<file path="src/rtl/uart_rx_fifo.sv">
// uart_rx_fifo
//   Oversampling UART receiver with configurable frame format (DATA_W data
//   bits, optional even/odd parity, STOP_BITS stop bits). Each completed
//   frame is tagged with parity/framing error flags and pushed into a small
//   first-word-fall-through FIFO drained through a valid/ready handshake.
//
// Ports
//   sysclk         clock
//   reset_n        synchronous active-low reset
//   rx_i           asynchronous serial line, idle high
//   parity_mode_i  00/11 none, 01 even, 10 odd (latched at start edge)
//   rx_ready_i     consumer accepts head entry
//   rx_valid_o     FIFO non-empty
//   rx_data_o      head entry data, LSB = first received bit
//   rx_perr_o      head entry parity error
//   rx_ferr_o      head entry framing error
//   break_o        one-cycle pulse in the push cycle of a break frame
//   overrun_o      one-cycle pulse when a frame is dropped on a full FIFO
//   fifo_count_o   entries held, 0..DEPTH
module uart_rx_fifo #(
  parameter int DATA_W    = 8,
  parameter int OVS       = 16,
  parameter int PSCALER   = 1,
  parameter int STOP_BITS = 1,
  parameter int DEPTH     = 4
) (
  input  logic                     sysclk,
  input  logic                     reset_n,
  input  logic                     rx_i,
  input  logic [1:0]               parity_mode_i,
  input  logic                     rx_ready_i,
  output logic                     rx_valid_o,
  output logic [DATA_W-1:0]        rx_data_o,
  output logic                     rx_perr_o,
  output logic                     rx_ferr_o,
  output logic                     break_o,
  output logic                     overrun_o,
  output logic [$clog2(DEPTH):0]   fifo_count_o
);

  localparam int TW = $clog2(OVS);
  localparam int PW = (PSCALER > 1) ? $clog2(PSCALER) : 1;
  localparam int BW = $clog2(DATA_W);
  localparam int AW = $clog2(DEPTH);
  localparam int CW = AW + 1;
  localparam int EW = DATA_W + 2;

  localparam logic [TW-1:0] T_S0   = TW'(OVS/2 - 1);
  localparam logic [TW-1:0] T_S1   = TW'(OVS/2);
  localparam logic [TW-1:0] T_DEC  = TW'(OVS/2 + 1);
  localparam logic [TW-1:0] T_LAST = TW'(OVS - 1);
  localparam logic [PW-1:0] P_LAST = PW'(PSCALER - 1);
  localparam logic [BW-1:0] B_LAST = BW'(DATA_W - 1);
  localparam logic [CW-1:0] C_FULL = CW'(DEPTH);

  typedef enum logic [2:0] {
    S_IDLE, S_START, S_DATA, S_PARITY, S_STOP
  } state_t;

  // synchroniser + edge register
  logic sync1_q, rxs_q, rxs_prev_q;

  // receiver state
  state_t            state_q, state_d;
  logic [PW-1:0]     presc_q, presc_d;
  logic [TW-1:0]     tick_cnt_q, tick_cnt_d;
  logic [1:0]        samp_q, samp_d;
  logic [BW-1:0]     bit_idx_q, bit_idx_d;
  logic              stop_idx_q, stop_idx_d;
  logic [1:0]        pmode_q, pmode_d;
  logic [DATA_W-1:0] data_q, data_d;
  logic              perr_q, perr_d;
  logic              ferr_q, ferr_d;
  logic              par_bit_q, par_bit_d;
  logic              stop0_q, stop0_d;
  logic              push_q, push_d;
  logic              brk_q, brk_d;

  // FIFO
  logic [EW-1:0]     mem_q [DEPTH];
  logic [AW-1:0]     wr_ptr_q, wr_ptr_d;
  logic [AW-1:0]     rd_ptr_q, rd_ptr_d;
  logic [CW-1:0]     count_q, count_d;

  logic fall, tick, dec, vote, par_en, last_stop;
  logic full, pop, push_ok;
  logic [EW-1:0] head;

  assign fall      = rxs_prev_q & ~rxs_q;
  assign tick      = (presc_q == P_LAST);
  assign dec       = tick && (tick_cnt_q == T_DEC);
  // majority of the two stored samples and the live one at the decision tick
  assign vote      = (samp_q[0] & samp_q[1]) | (samp_q[0] & rxs_q) | (samp_q[1] & rxs_q);
  assign par_en    = (pmode_q == 2'b01) || (pmode_q == 2'b10);
  assign last_stop = (STOP_BITS == 1) || stop_idx_q;

  // Receiver next state. The tick counter free-runs across bit boundaries
  // while a frame is active; the state tells which bit the next decision
  // belongs to, so state changes happen on decision ticks. That lets the
  // last stop bit return to IDLE without waiting out its second half.
  always_comb begin
    state_d    = state_q;
    presc_d    = presc_q;
    tick_cnt_d = tick_cnt_q;
    samp_d     = samp_q;
    bit_idx_d  = bit_idx_q;
    stop_idx_d = stop_idx_q;
    pmode_d    = pmode_q;
    data_d     = data_q;
    perr_d     = perr_q;
    ferr_d     = ferr_q;
    par_bit_d  = par_bit_q;
    stop0_d    = stop0_q;
    push_d     = 1'b0;
    brk_d      = 1'b0;

    if (state_q != S_IDLE) begin
      presc_d = tick ? '0 : presc_q + PW'(1);
      if (tick) begin
        tick_cnt_d = (tick_cnt_q == T_LAST) ? '0 : tick_cnt_q + TW'(1);
        if (tick_cnt_q == T_S0) samp_d[0] = rxs_q;
        if (tick_cnt_q == T_S1) samp_d[1] = rxs_q;
      end
    end

    case (state_q)
      S_IDLE: begin
        presc_d    = '0;
        tick_cnt_d = '0;
        if (fall) begin
          state_d    = S_START;
          pmode_d    = parity_mode_i;
          bit_idx_d  = '0;
          stop_idx_d = 1'b0;
          perr_d     = 1'b0;
          ferr_d     = 1'b0;
          par_bit_d  = 1'b0;
          stop0_d    = 1'b1;
        end
      end
      S_START: begin
        if (dec) state_d = vote ? S_IDLE : S_DATA;
      end
      S_DATA: begin
        if (dec) begin
          data_d    = {vote, data_q[DATA_W-1:1]};
          bit_idx_d = bit_idx_q + BW'(1);
          if (bit_idx_q == B_LAST) state_d = par_en ? S_PARITY : S_STOP;
        end
      end
      S_PARITY: begin
        if (dec) begin
          par_bit_d = vote;
          perr_d    = ((^data_q) ^ vote) != (pmode_q == 2'b10);
          state_d   = S_STOP;
        end
      end
      S_STOP: begin
        if (dec) begin
          if (!vote) ferr_d = 1'b1;
          if (!stop_idx_q) stop0_d = vote;
          if (last_stop) begin
            push_d  = 1'b1;
            // break: all data zero, parity bit zero, first stop zero
            brk_d   = (data_q == '0) && !par_bit_q &&
                      !(stop_idx_q ? stop0_q : vote);
            state_d = S_IDLE;
          end else begin
            stop_idx_d = 1'b1;
          end
        end
      end
      default: state_d = S_IDLE;
    endcase
  end

  // FIFO control: a push at full is accepted only when a pop frees a slot
  // in the same cycle.
  assign full    = (count_q == C_FULL);
  assign pop     = rx_valid_o && rx_ready_i;
  assign push_ok = push_q && (!full || pop);

  always_comb begin
    wr_ptr_d = wr_ptr_q;
    rd_ptr_d = rd_ptr_q;
    count_d  = count_q;
    if (push_ok) wr_ptr_d = wr_ptr_q + AW'(1);
    if (pop)     rd_ptr_d = rd_ptr_q + AW'(1);
    case ({push_ok, pop})
      2'b10:   count_d = count_q + CW'(1);
      2'b01:   count_d = count_q - CW'(1);
      default: count_d = count_q;
    endcase
  end

  always_ff @(posedge sysclk) begin
    if (!reset_n) begin
      sync1_q    <= 1'b1;
      rxs_q      <= 1'b1;
      rxs_prev_q <= 1'b1;
      state_q    <= S_IDLE;
      presc_q    <= '0;
      tick_cnt_q <= '0;
      samp_q     <= '0;
      bit_idx_q  <= '0;
      stop_idx_q <= 1'b0;
      pmode_q    <= '0;
      data_q     <= '0;
      perr_q     <= 1'b0;
      ferr_q     <= 1'b0;
      par_bit_q  <= 1'b0;
      stop0_q    <= 1'b0;
      push_q     <= 1'b0;
      brk_q      <= 1'b0;
      wr_ptr_q   <= '0;
      rd_ptr_q   <= '0;
      count_q    <= '0;
      for (int i = 0; i < DEPTH; i++) mem_q[i] <= '0;
    end else begin
      sync1_q    <= rx_i;
      rxs_q      <= sync1_q;
      rxs_prev_q <= rxs_q;
      state_q    <= state_d;
      presc_q    <= presc_d;
      tick_cnt_q <= tick_cnt_d;
      samp_q     <= samp_d;
      bit_idx_q  <= bit_idx_d;
      stop_idx_q <= stop_idx_d;
      pmode_q    <= pmode_d;
      data_q     <= data_d;
      perr_q     <= perr_d;
      ferr_q     <= ferr_d;
      par_bit_q  <= par_bit_d;
      stop0_q    <= stop0_d;
      push_q     <= push_d;
      brk_q      <= brk_d;
      wr_ptr_q   <= wr_ptr_d;
      rd_ptr_q   <= rd_ptr_d;
      count_q    <= count_d;
      // frame fields stay stable through the push cycle (FSM is in IDLE)
      if (push_ok) mem_q[wr_ptr_q] <= {ferr_q, perr_q, data_q};
    end
  end

  assign head         = mem_q[rd_ptr_q];
  assign rx_valid_o   = (count_q != '0);
  assign rx_data_o    = head[DATA_W-1:0];
  assign rx_perr_o    = head[DATA_W];
  assign rx_ferr_o    = head[DATA_W+1];
  assign break_o      = brk_q;
  assign overrun_o    = push_q && full && !pop;
  assign fifo_count_o = count_q;

endmodule
</file>
<file path="config.mk">
export PLATFORM = asap7
export DESIGN_NAME = uart_rx_fifo
export DESIGN_NICKNAME = d
export VERILOG_FILES = /design/src/rtl/uart_rx_fifo.sv
export SDC_FILE = /design/constraint.sdc
export NUM_CORES = 1
export LEC_CHECK = 0
export BUFFER_PORTS_ARGS = -buffer_cell BUFx2_ASAP7_75t_R
export CAP_MARGIN = 10
export CORE_MARGIN = 2.5
export CORE_UTILIZATION = 40
export CORNER = TC
export DETAILED_ROUTE_END_ITERATION = 16
export GPL_ROUTABILITY_DRIVEN = 1
export PLACE_DENSITY = 0.66
export SKIP_LAST_GASP = 1
export SLEW_MARGIN = 0
export SYNTH_ARGS = -nofsm -noshare
export SYNTH_HDL_FRONTEND = slang
export SYNTH_SLANG_ARGS = --single-unit
</file>
<file path="constraint.sdc">
# times in ps, capacitances in fF
create_clock -name sysclk -period 290 [get_ports sysclk]
set_input_delay 87 -clock sysclk [delete_from_list [all_inputs] [get_ports sysclk]]
set_output_delay 87 -clock sysclk [all_outputs]
set_load 1 [all_outputs]
</file>
==> flow_metrics.py, run 1 <==
metrics = {
    "cells_and_area": {
        "fin_nets": 484,
        "antenna_cells": 0,
        "drive_gt1_share_pct": 35.0,
        "fin_area_sq_um": 64.9,
        "syn2layout_area_growth_pct": 12.1,
        "utilization_pct": 46.7,
        "fillerInstances": 670,
        "fin_cells": 569,
    },
    "grt": {
        "grt_overflow_total": 0,
        "grt_max_degree": 27,
        "grt_pass1_wl_mm": 1.57,
        "grt_use_total_pct": 4.16,
        "grt_pass1_vias": 3419,
    },
    "power_and_ir_drop": {
        "p_per_area_nw_per_um2": 10900,
        "peakVddDrop_mv": 3.70,
        "power_leakage_nw": 68.4,
        "p_int_mw": 0.537,
        "combPwrFrac_pct": 12.2,
        "power_frac_clock_pct": 39.2,
        "swShare_pct": 24.1,
        "share_seq_of_total_power_pct": 48.6,
        "power_switching_mw": 0.171,
    },
    "timing": {
        "hold_viol": 0,
        "maxSlewHeadroom_pct": 64.8,
        "period_needed_ps": 345,
        "grt_setup_unrepaired": "true",
        "finalSetupViolCount": 10,
        "whs_ps": 43.8,
        "drv_slew": 0,
        "setup_ws_ps": -55.5,
        "final.setup_skew_ps": 3.58,
        "fin_crit_sh_pct": 119,
        "worst_pin_slew_ps": 113,
        "fmax_ghz": 2.89,
    },
    "worst_setup_path": {
        "cp.required_ps": 203,
        "critPathKind": "register to output pin",
        "crit_fanout": 8,
        "r2r_start": "fifo_count_o[2]",
        "startpoint_type": "register",
        "crit_path_end_kind": "output pin",
        "cp_cell_sequence": "BUFx6f, NAND2x1, OA211x2, AO21x1, BUFx2",
        "cpPeakStageDelay_ps": 74,
        "cp.arrival_ps": 258,
        "rrSetupSlack_ps": 18,
        "crit_slowest_cell": "DFFHQNx2",
    },
    "die": {
        "rows": 43,
        "io_pins": 22,
        "die_x_microns": 17.0,
        "core_sq_um": 139,
        "fp.dieH_microns": 17.0,
        "initial_utilization_pct": 41.6,
        "dieArea_sq_um": 290,
    },
    "logic_synthesis": {
        "syn_area_per_cell_sq_um": 0.130,
        "yosysMostFrequentCell": "DFFHQNx1",
        "ys_seq_area_share_pct": 39.8,
        "synth_cell_types": 40,
        "synth_largest_area_cell": "DFFHQNx1",
        "yosysTopAreaCellShare_pct": 39.8,
        "ys_seq_elements": 79,
        "synth_area_sq_um": 57.9,
        "netlist_top_cells_area": "DFFHQNx1 (40%), AO21x1 (5.0%), OA211x2 (4.8%)",
        "synth_flop_cell": "DFFHQNx1",
        "syn-num-nets": 452,
        "synth_commonest_cells": "DFFHQNx1 (79), INVx1 (54), AO21x1 (33)",
        "syn_inst": 446,
        "ys.warnings.count": 1,
        "async_flop_share_pct": 0,
    },
    "routing": {
        "routed_via_density": 6.60,
        "drc": 0,
        "routed_wl_microns": 974,
        "wl_per_cell_microns": 1.71,
        "dr.pass1.iters": 2,
        "drt_iter0_drc": 83,
        "vias": 3755,
        "final_antenna_net_count": 0,
    },
    "clock_network": {
        "cts_num_sinks": 79,
        "clock_path_buffers": 2,
        "h-tree-depth": 3,
        "cts_root_buf": "BUFx4",
        "cts_tree": "done",
        "clk_pin_slew_worst_paths_ps": 25,
        "cts_buffers": 9,
        "insertion_delay_ps": 65,
    },
    "min_path": {
        "hp-start": "rx_i",
        "hold_class": "primary input to register",
    },
    "placed_design": {
        "place_inst": 542,
        "hpwlAfterDp_microns": 731,
        "place_area_sq_um": 61.3,
        "port_buffers": 21,
        "place_congestion": 0.558,
        "pre_cts_slack_ps": 4.83,
    },
    "run": {
        "maxCapViolCount": 0,
    },
    "run_status": {
        "violations": "setup timing",
        "outcome": "finished, violations left",
    },
}
==> stage by stage <==
step           total power [mW]  TNS [ps]
2_1_floorplan             0.433         0
3_3_place_gp              0.444         0
3_5_place_dp              0.445         0
4_1_cts                   0.713      -558
5_1_grt                   0.728      -662
6_report                  0.708      -539
==> layout by cell type (no fill, tap or decap), types with 3 or more instances in the layout <==
| cell type | synthesis | final |
|---|---|---|
| DFFHQNx1 | 79 | 77 |
| INVx1 | 54 | 53 |
| BUFx3 | 11 | 40 |
| AO21x1 | 33 | 33 |
| OR3x1 | 32 | 32 |
| AND3x1 | 25 | 25 |
| OA211x2 | 24 | 24 |
| OAI21x1 | 23 | 23 |
| NAND2x1 | 20 | 20 |
| BUFx2 | 21 | 15 |
| OA21x2 | 14 | 14 |
| NOR2x1 | 13 | 13 |
| AND2x2 | 10 | 10 |
| OAI22x1 | 10 | 10 |
| AO21x2 | 10 | 10 |
| BUFx4 | 0 | 9 |
| XNOR2x2 | 7 | 7 |
| AND4x1 | 7 | 7 |
| XOR2x2 | 7 | 7 |
| AOI21x1 | 6 | 6 |
| BUFx6f | 3 | 5 |
| AND5x1 | 4 | 4 |
| OR2x2 | 3 | 3 |
| INVx2 | 3 | 3 |
| NOR3x1 | 3 | 3 |
==> state kept, by name (all words and copies together) (netlist names), 2 cells and up, named ones only <==
name,cells
pmode_q,2
state_q,3
samp_q,2
mem_q,40
wr_ptr_q,2
data_q,8
bit_idx_q,3
rd_ptr_q,2
tick_cnt_q,4
fifo_count_o,3
==> final cells by class <==
class	instances	area (sq um)	area share, %
flip-flops and latches	79	23.1	35.5
clock inverters	1	0.102	0.157
clock buffers	15	2.39	3.68
well taps	86	2.51	3.86
multi-input cells	272	29.1	44.7
inverters	57	2.57	3.95
repair buffers	59	5.25	8.08
==> final timing paths <==
check | endpoint | depth (start not counted)
min reg2reg | rxs_q | 1
max reg2reg | mem_q[3][1] | 6
max | rx_data_o[4] | 5
min | sync1_q | 2
==> metal layers <==
metal	vias to the layer above	share of wire (%)	track usage [%]	wire, microns
M7	-	0	0	0
M6	0	0	0	0
M5	0	2.1	1.10	20
M4	27	6.9	1.85	67
M3	110	49	8.19	476
M2	2038	42	9.07	409
M1	1580	-	-	-
==> timing repair <==
item | in CTS | in global routing
gates resized for setup | 5 | 8
pin swaps | 5 | 6
setup buffers | 6 | 3
hold buffers | 0 | 0
cloned | 0 | 2
endpoints found under the setup margin | 14 | 13
==> logic make-up (layout without fill, tap and decap cells) <==
| logic type | Yosys count | count (layout) | synth area share [%] |
|---|---|---|---|
| simple gates | 129 | 129 | 21.1 |
| fa+ha+maj | 1 | 1 | 0.227 |
| flops | 79 | 79 | 39.8 |
| compound gates | 127 | 127 | 24.6 |
| xor+xnor | 15 | 15 | 4.18 |
| buf+inv | 95 | 132 | 10.0 |
==> power by group through the flow <==
stage	sequential, mW	clock, mW	combinational (mW)
after detailed placement	0.358	0	0.0868
after floorplan	0.351	0	0.0823
final	0.344	0.277	0.0865
after CTS	0.344	0.281	0.0871
after global placement	0.358	0	0.0854
after global routing	0.345	0.292	0.0911
==> critical path, delay by kind of cell (launching register included) <==
family	cells	cell delay [ps]
flops	1	74
buf+inv	2	49
compound gates	2	57
simple gates	1	9
Note: power is estimated with default switching activity, not from simulation.
==> inputs of run 2 (changes only) <==
CORE_MARGIN = 1.5   (was 2.5)
==> run 2 against run 1 <==
Against the previous run: the flow still finishes with violations (setup timing); combinational power grew 0.8%; global-route usage up 1.3 points; clock power down 26%; die area is 22% lower; total power decreased by 10%; register-to-register slack about the same; largest power group unchanged.
==> flow_metrics.py, run 2 (synthesized netlist as in run 1, its figures left out) <==
metrics = {
    "worst_setup_path": {
        "cp.required_ps": 203,
        "crit_fanout": 16,
        "startpoint_type": "register",
        "cp.arrival_ps": 253,
        "crit_path_end_kind": "output pin",
        "ff2ff_path_depth": 7,
        "critPathKind": "register to output pin",
    },
    "clock_network": {
        "cts_num_sinks": 79,
        "insertion_delay_ps": 64,
        "cts_buffers": 9,
        "cts_tree": "done",
        "h-tree-depth": 3,
        "clk_pin_slew_worst_paths_ps": 23,
        "cts_root_buf": "BUFx4",
        "clock_path_buffers": 2,
        "ctsHoldBuffers": 0,
    },
    "cells_and_area": {
        "syn2layout_area_growth_pct": 10.5,
        "drive_gt1_share_pct": 34.6,
        "register_area_sq_um": 23.0,
        "fin_area_sq_um": 64.0,
        "mostFrequentLayoutCell": "DFFHQNx1",
        "fin_cells": 570,
        "antenna_cells": 0,
        "final_cell_mix": "DFFHQNx1 (79), INVx1 (52), BUFx3 (35), AO21x1 (33), OR3x1 (32)",
        "fin_nets": 484,
        "multi_input_area_sq_um": 29.1,
        "utilization_pct": 44.9,
        "fillerInstances": 706,
        "regMostFlops": "mem_q",
        "reg_top3": "mem_q: 40 flops, data_q: 8 flops, tick_cnt_q: 4 flops",
        "largest_reg_flops": 40,
    },
    "power_and_ir_drop": {
        "power_leakage_nw": 66.3,
        "p_per_area_nw_per_um2": 9940,
        "total_power_mw": 0.636,
        "peakVddDrop_mv": 2.49,
    },
    "grt": {
        "grt_use_total_pct": 5.42,
        "grt_pass1_wl_mm": 1.62,
        "grt_max_degree": 32,
        "grt_pass1_vias": 3546,
        "grt_overflow_total": 0,
    },
    "min_path": {
        "hold-path-cell-count": 2,
        "hold_class": "primary input to register",
    },
    "timing": {
        "fmax_ghz": 2.94,
        "fin_crit_sh_pct": 117,
        "setup_ws_ps": -50.5,
        "worst_pin_slew_ps": 116,
        "finalSetupViolCount": 10,
        "final.setup_skew_ps": 3.63,
        "maxSlewHeadroom_pct": 63.7,
        "grt_setup_unrepaired": "true",
        "period_needed_ps": 340,
        "hold_viol": 0,
        "whs_ps": 45.3,
        "drv_slew": 0,
    },
    "run_status": {
        "violations": "setup timing",
        "outcome": "finished, violations left",
    },
    "die": {
        "fp.dieH_microns": 15.0,
        "io_pins": 22,
        "dieArea_sq_um": 226,
        "rows": 44,
        "initial_utilization_pct": 40.7,
        "core_sq_um": 142,
        "die_x_microns": 15.0,
    },
    "routing": {
        "drt_iter0_drc": 61,
        "routed_via_density": 6.71,
        "drc": 0,
        "vias": 3824,
        "final_antenna_net_count": 0,
        "wl_per_cell_microns": 1.72,
        "dr.pass1.iters": 3,
        "routed_wl_microns": 979,
    },
    "placed_design": {
        "port_buffers": 21,
        "place_area_sq_um": 61.4,
        "place_inst": 545,
        "hpwlAfterDp_microns": 716,
        "place_congestion": 0.540,
    },
    "run": {
        "maxCapViolCount": 0,
    },
}
-- run 2: cell count changes in the layout (fill, tap and decap cells not counted), moves of 2 or more --
cell / change
DFFHQNx2: -2
DFFHQNx1: +2
BUFx3: -5
BUFx2: +6
INVx2: +2
BUFx24: -2
-- run 2: worst paths after layout --
path                               start  slack (ps)            to
worst max-delay path            register         -50  rx_data_o[5]
worst max register to register    push_q          19   mem_q[2][4]
worst min register to register   sync1_q          47         rxs_q
worst min-delay path                rx_i          45       sync1_q
-- run 2: layout make-up --
cell class / count / share of cell area [%]
clock inverter: 2 / 0.228
clock buffer: 13 / 2.37
multi-input combinational: 272 / 45.4
inverter: 57 / 4.01
tap: 88 / 4.01
sequential: 79 / 36.0
timing repair buffer: 59 / 7.97
-- run 2: worst max-delay path: stages, from the launching register on --
cell	delay (ps)
DFFHQNx1	67
BUFx6f	32
NAND2x1	10
OA211x2	35
AO21x1	23
BUFx2	20
-- run 2: layer usage --
metal	GRT usage (%)	routed length, microns	vias up
M7	0	0	-
M1	-	-	1579
M6	0	0	0
M3	10.7	479	108
M4	1.42	50	26
M5	2.17	27	0
M2	12.1	421	2111
-- run 2: stage by stage --
stage               setup slack (ps)  setup TNS, ps
finish                         -50.5           -476
global route                   -62.1           -590
CTS                            -52.5           -500
detailed placement              5.73              0
global placement                6.86              0
floorplan                       21.2              0
-- run 2: where the power goes --
part	internal [mW]	switching, mW
Clock	0.0969	0.108
Sequential	0.332	0.0128
Combinational	0.0410	0.0461
Total	0.470	0.166
-- run 2: repair_timing --
item,CTS,global route
gates resized for setup,5,1
setup buffers,5,5
pin swaps,1,1
endpoints found under the setup margin,11,13
==> inputs of run 3 (changes only) <==
BUFFER_PORTS_ARGS = default   (was -buffer_cell BUFx2_ASAP7_75t_R)
DONT_BUFFER_PORTS = 1   (was default)
PLACE_DENSITY = default   (was 0.66)
==> run 3 against run 2 <==
Against the previous run: the flow still finishes with violations (setup timing); global-route usage shrank 0.18 points; register-to-register slack gained 6 ps; sequential power is essentially flat; non-clock buffer count shrank 32; combinational power shrank 5.5%; first-iteration DRC count grew 9.8%; largest power group unchanged.
==> flow_metrics.py, run 3 (synthesized netlist as in run 1, its figures left out) <==
metrics = {
    "power_and_ir_drop": {
        "power_leakage_nw": 62.6,
        "swShare_pct": 27.1,
        "power_switching_mw": 0.181,
        "share_seq_of_total_power_pct": 51.4,
        "power_frac_clock_pct": 36.3,
        "peakVddDrop_mv": 3.59,
        "combPwrFrac_pct": 12.4,
        "p_int_mw": 0.486,
        "p_per_area_nw_per_um2": 10700,
    },
    "timing": {
        "worst_pin_slew_ps": 127,
        "hold_viol": 0,
        "drv_slew": 0,
        "fmax_ghz": 3.05,
        "setup_ws_ps": -38.1,
        "setup-tns-final_ps": -363,
        "grt_setup_unrepaired": "true",
        "final.setup_skew_ps": 4.16,
        "fin_crit_sh_pct": 113,
        "finalSetupViolCount": 10,
        "period_needed_ps": 328,
        "maxSlewHeadroom_pct": 60.2,
    },
    "grt": {
        "grt_overflow_total": 0,
        "grt_use_total_pct": 5.24,
        "grt_max_degree": 50,
        "grt_pass1_wl_mm": 1.56,
        "grt_pass1_vias": 3274,
    },
    "placed_design": {
        "place_inst": 518,
        "hpwlAfterDp_microns": 714,
        "place_area_sq_um": 59.2,
        "place_congestion": 0.500,
        "port_buffers": 0,
        "pre_cts_slack_ps": 31.9,
    },
    "die": {
        "fp.dieH_microns": 15.0,
        "io_pins": 22,
        "die_x_microns": 15.0,
        "rows": 44,
        "core_sq_um": 142,
        "initial_utilization_pct": 40.7,
        "dieArea_sq_um": 226,
    },
    "run": {
        "maxCapViolCount": 0,
    },
    "routing": {
        "dr_wl_m3_microns": 488,
        "wl_m4_microns": 52,
        "m2Wirelength_microns": 416,
        "drt_iter0_drc": 67,
        "wl_per_cell_microns": 1.82,
        "drc": 0,
        "final_antenna_net_count": 0,
        "routed_via_density": 6.81,
        "routed_wl_microns": 981,
        "vias": 3669,
        "dr.pass1.iters": 4,
    },
    "worst_setup_path": {
        "cpPeakStageDelay_ps": 74,
        "crit_fanout": 5,
        "cp.arrival_ps": 241,
        "startpoint_type": "register",
        "cp_cell_sequence": "BUFx10, NAND2x1, OA211x2, AO21x1",
        "critPathKind": "register to output pin",
        "critPathTopFamily": "flip-flops",
        "critical_path_buf_inv_count": 1,
        "crit_path_end_kind": "output pin",
        "crit_slowest_cell": "DFFHQNx2",
        "cp.required_ps": 203,
    },
    "clock_network": {
        "clk_pin_slew_worst_paths_ps": 27,
        "cts_tree": "done",
        "clock_path_buffers": 2,
        "cts_buffers": 9,
        "h-tree-depth": 3,
        "cts_num_sinks": 79,
        "cts_root_buf": "BUFx4",
        "insertion_delay_ps": 65,
    },
    "min_path": {
        "hold_class": "primary input to register",
    },
    "cells_and_area": {
        "final_cell_mix": "DFFHQNx1 (78), INVx1 (53), AO21x1 (33), OR3x1 (32), AND3x1 (25)",
        "fin_area_sq_um": 62.3,
        "largest_reg_flops": 40,
        "fillerInstances": 690,
        "regMostFlops": "mem_q",
        "fin_cells": 539,
        "mostFrequentLayoutCell": "DFFHQNx1",
        "reg_top3": "mem_q: 40 flops, data_q: 8 flops, tick_cnt_q: 4 flops",
        "syn2layout_area_growth_pct": 7.60,
        "fin_nets": 452,
        "antenna_cells": 0,
        "drive_gt1_share_pct": 30.2,
    },
    "run_status": {
        "violations": "setup timing",
        "outcome": "finished, violations left",
    },
}
run 3: cell count changes in the layout (fill, tap and decap cells not counted), moves of 2 or more:
cell | previous run | this run
BUFx2 | 21 | 0
BUFx3 | 35 | 23
BUFx6f | 4 | 1
CKINVDCx5p33 | 0 | 2
run 3: worst paths after layout:
path                                   endpoint  depth (start not counted)  slack (ps)      from
worst max-delay path               rx_data_o[3]                          4         -38  register
worst min-delay path            fifo_count_o[2]                          1          21   reset_n
worst max register to register      mem_q[1][3]                          6          25    push_q
worst min register to register            rxs_q                          1          46   sync1_q
run 3: metal layers:
| metal | up-vias | global-route usage (%) | share of wire [%] |
|---|---|---|---|
| M1 | 1517 | - | - |
| M2 | 2023 | 11.4 | 42 |
| M3 | 101 | 10.5 | 50 |
| M4 | 28 | 2.15 | 5.3 |
| M5 | 0 | 1.45 | 2.4 |
| M6 | 0 | 0 | 0 |
| M7 | - | 0 | 0 |
run 3: through the flow:
| step | total power, mW | hold WS [ps] | util [%] |
|---|---|---|---|
| 5_1_grt | 0.685 | 17.6 | 43.8 |
| 3_3_place_gp | 0.438 | 46.8 | 41.6 |
| 6_report | 0.667 | 20.9 | 43.8 |
| 4_1_cts | 0.672 | 13.2 | 43.5 |
| 2_1_floorplan | 0.433 | 45.7 | - |
| 3_5_place_dp | 0.439 | 46.5 | 41.6 |
run 3: power by group through the flow:
stage	combinational, mW	sequential [mW]	clock [mW]
after floorplan	0.0823	0.351	0
after global placement	0.0815	0.357	0
after detailed placement	0.0824	0.357	0
after CTS	0.0828	0.343	0.246
after global routing	0.0862	0.343	0.256
final	0.0824	0.343	0.242
run 3: worst register-to-register path: cells and delay by family, from the launching register on:
family                 cells  stage delay (ps)
AO/OA/AOI/OAI              3              136
buffers and inverters      2               34
flip-flops                 1               62
AND/OR/NAND/NOR            1               29
run 3: area by class of cell:
| cell class | instances | area (sq um) | area share (%) |
|---|---|---|---|
| Multi-Input combinational cell | 272 | 29.1 | 46.6 |
| Sequential cell | 79 | 23.1 | 37.0 |
| Timing Repair Buffer | 27 | 2.60 | 4.16 |
| Tap cell | 88 | 2.57 | 4.12 |
| Inverter | 57 | 2.55 | 4.09 |
| Clock buffer | 11 | 1.56 | 2.50 |
| Clock inverter | 5 | 0.933 | 1.50 |
run 3: what timing repair did:
action | CTS | global route
pin swaps | 1 | 1
setup buffers | 3 | 0
gates cloned | 0 | 3
setup endpoints to repair | 11 | 11
hold buffers | 0 | 0
resized for setup | 3 | 5
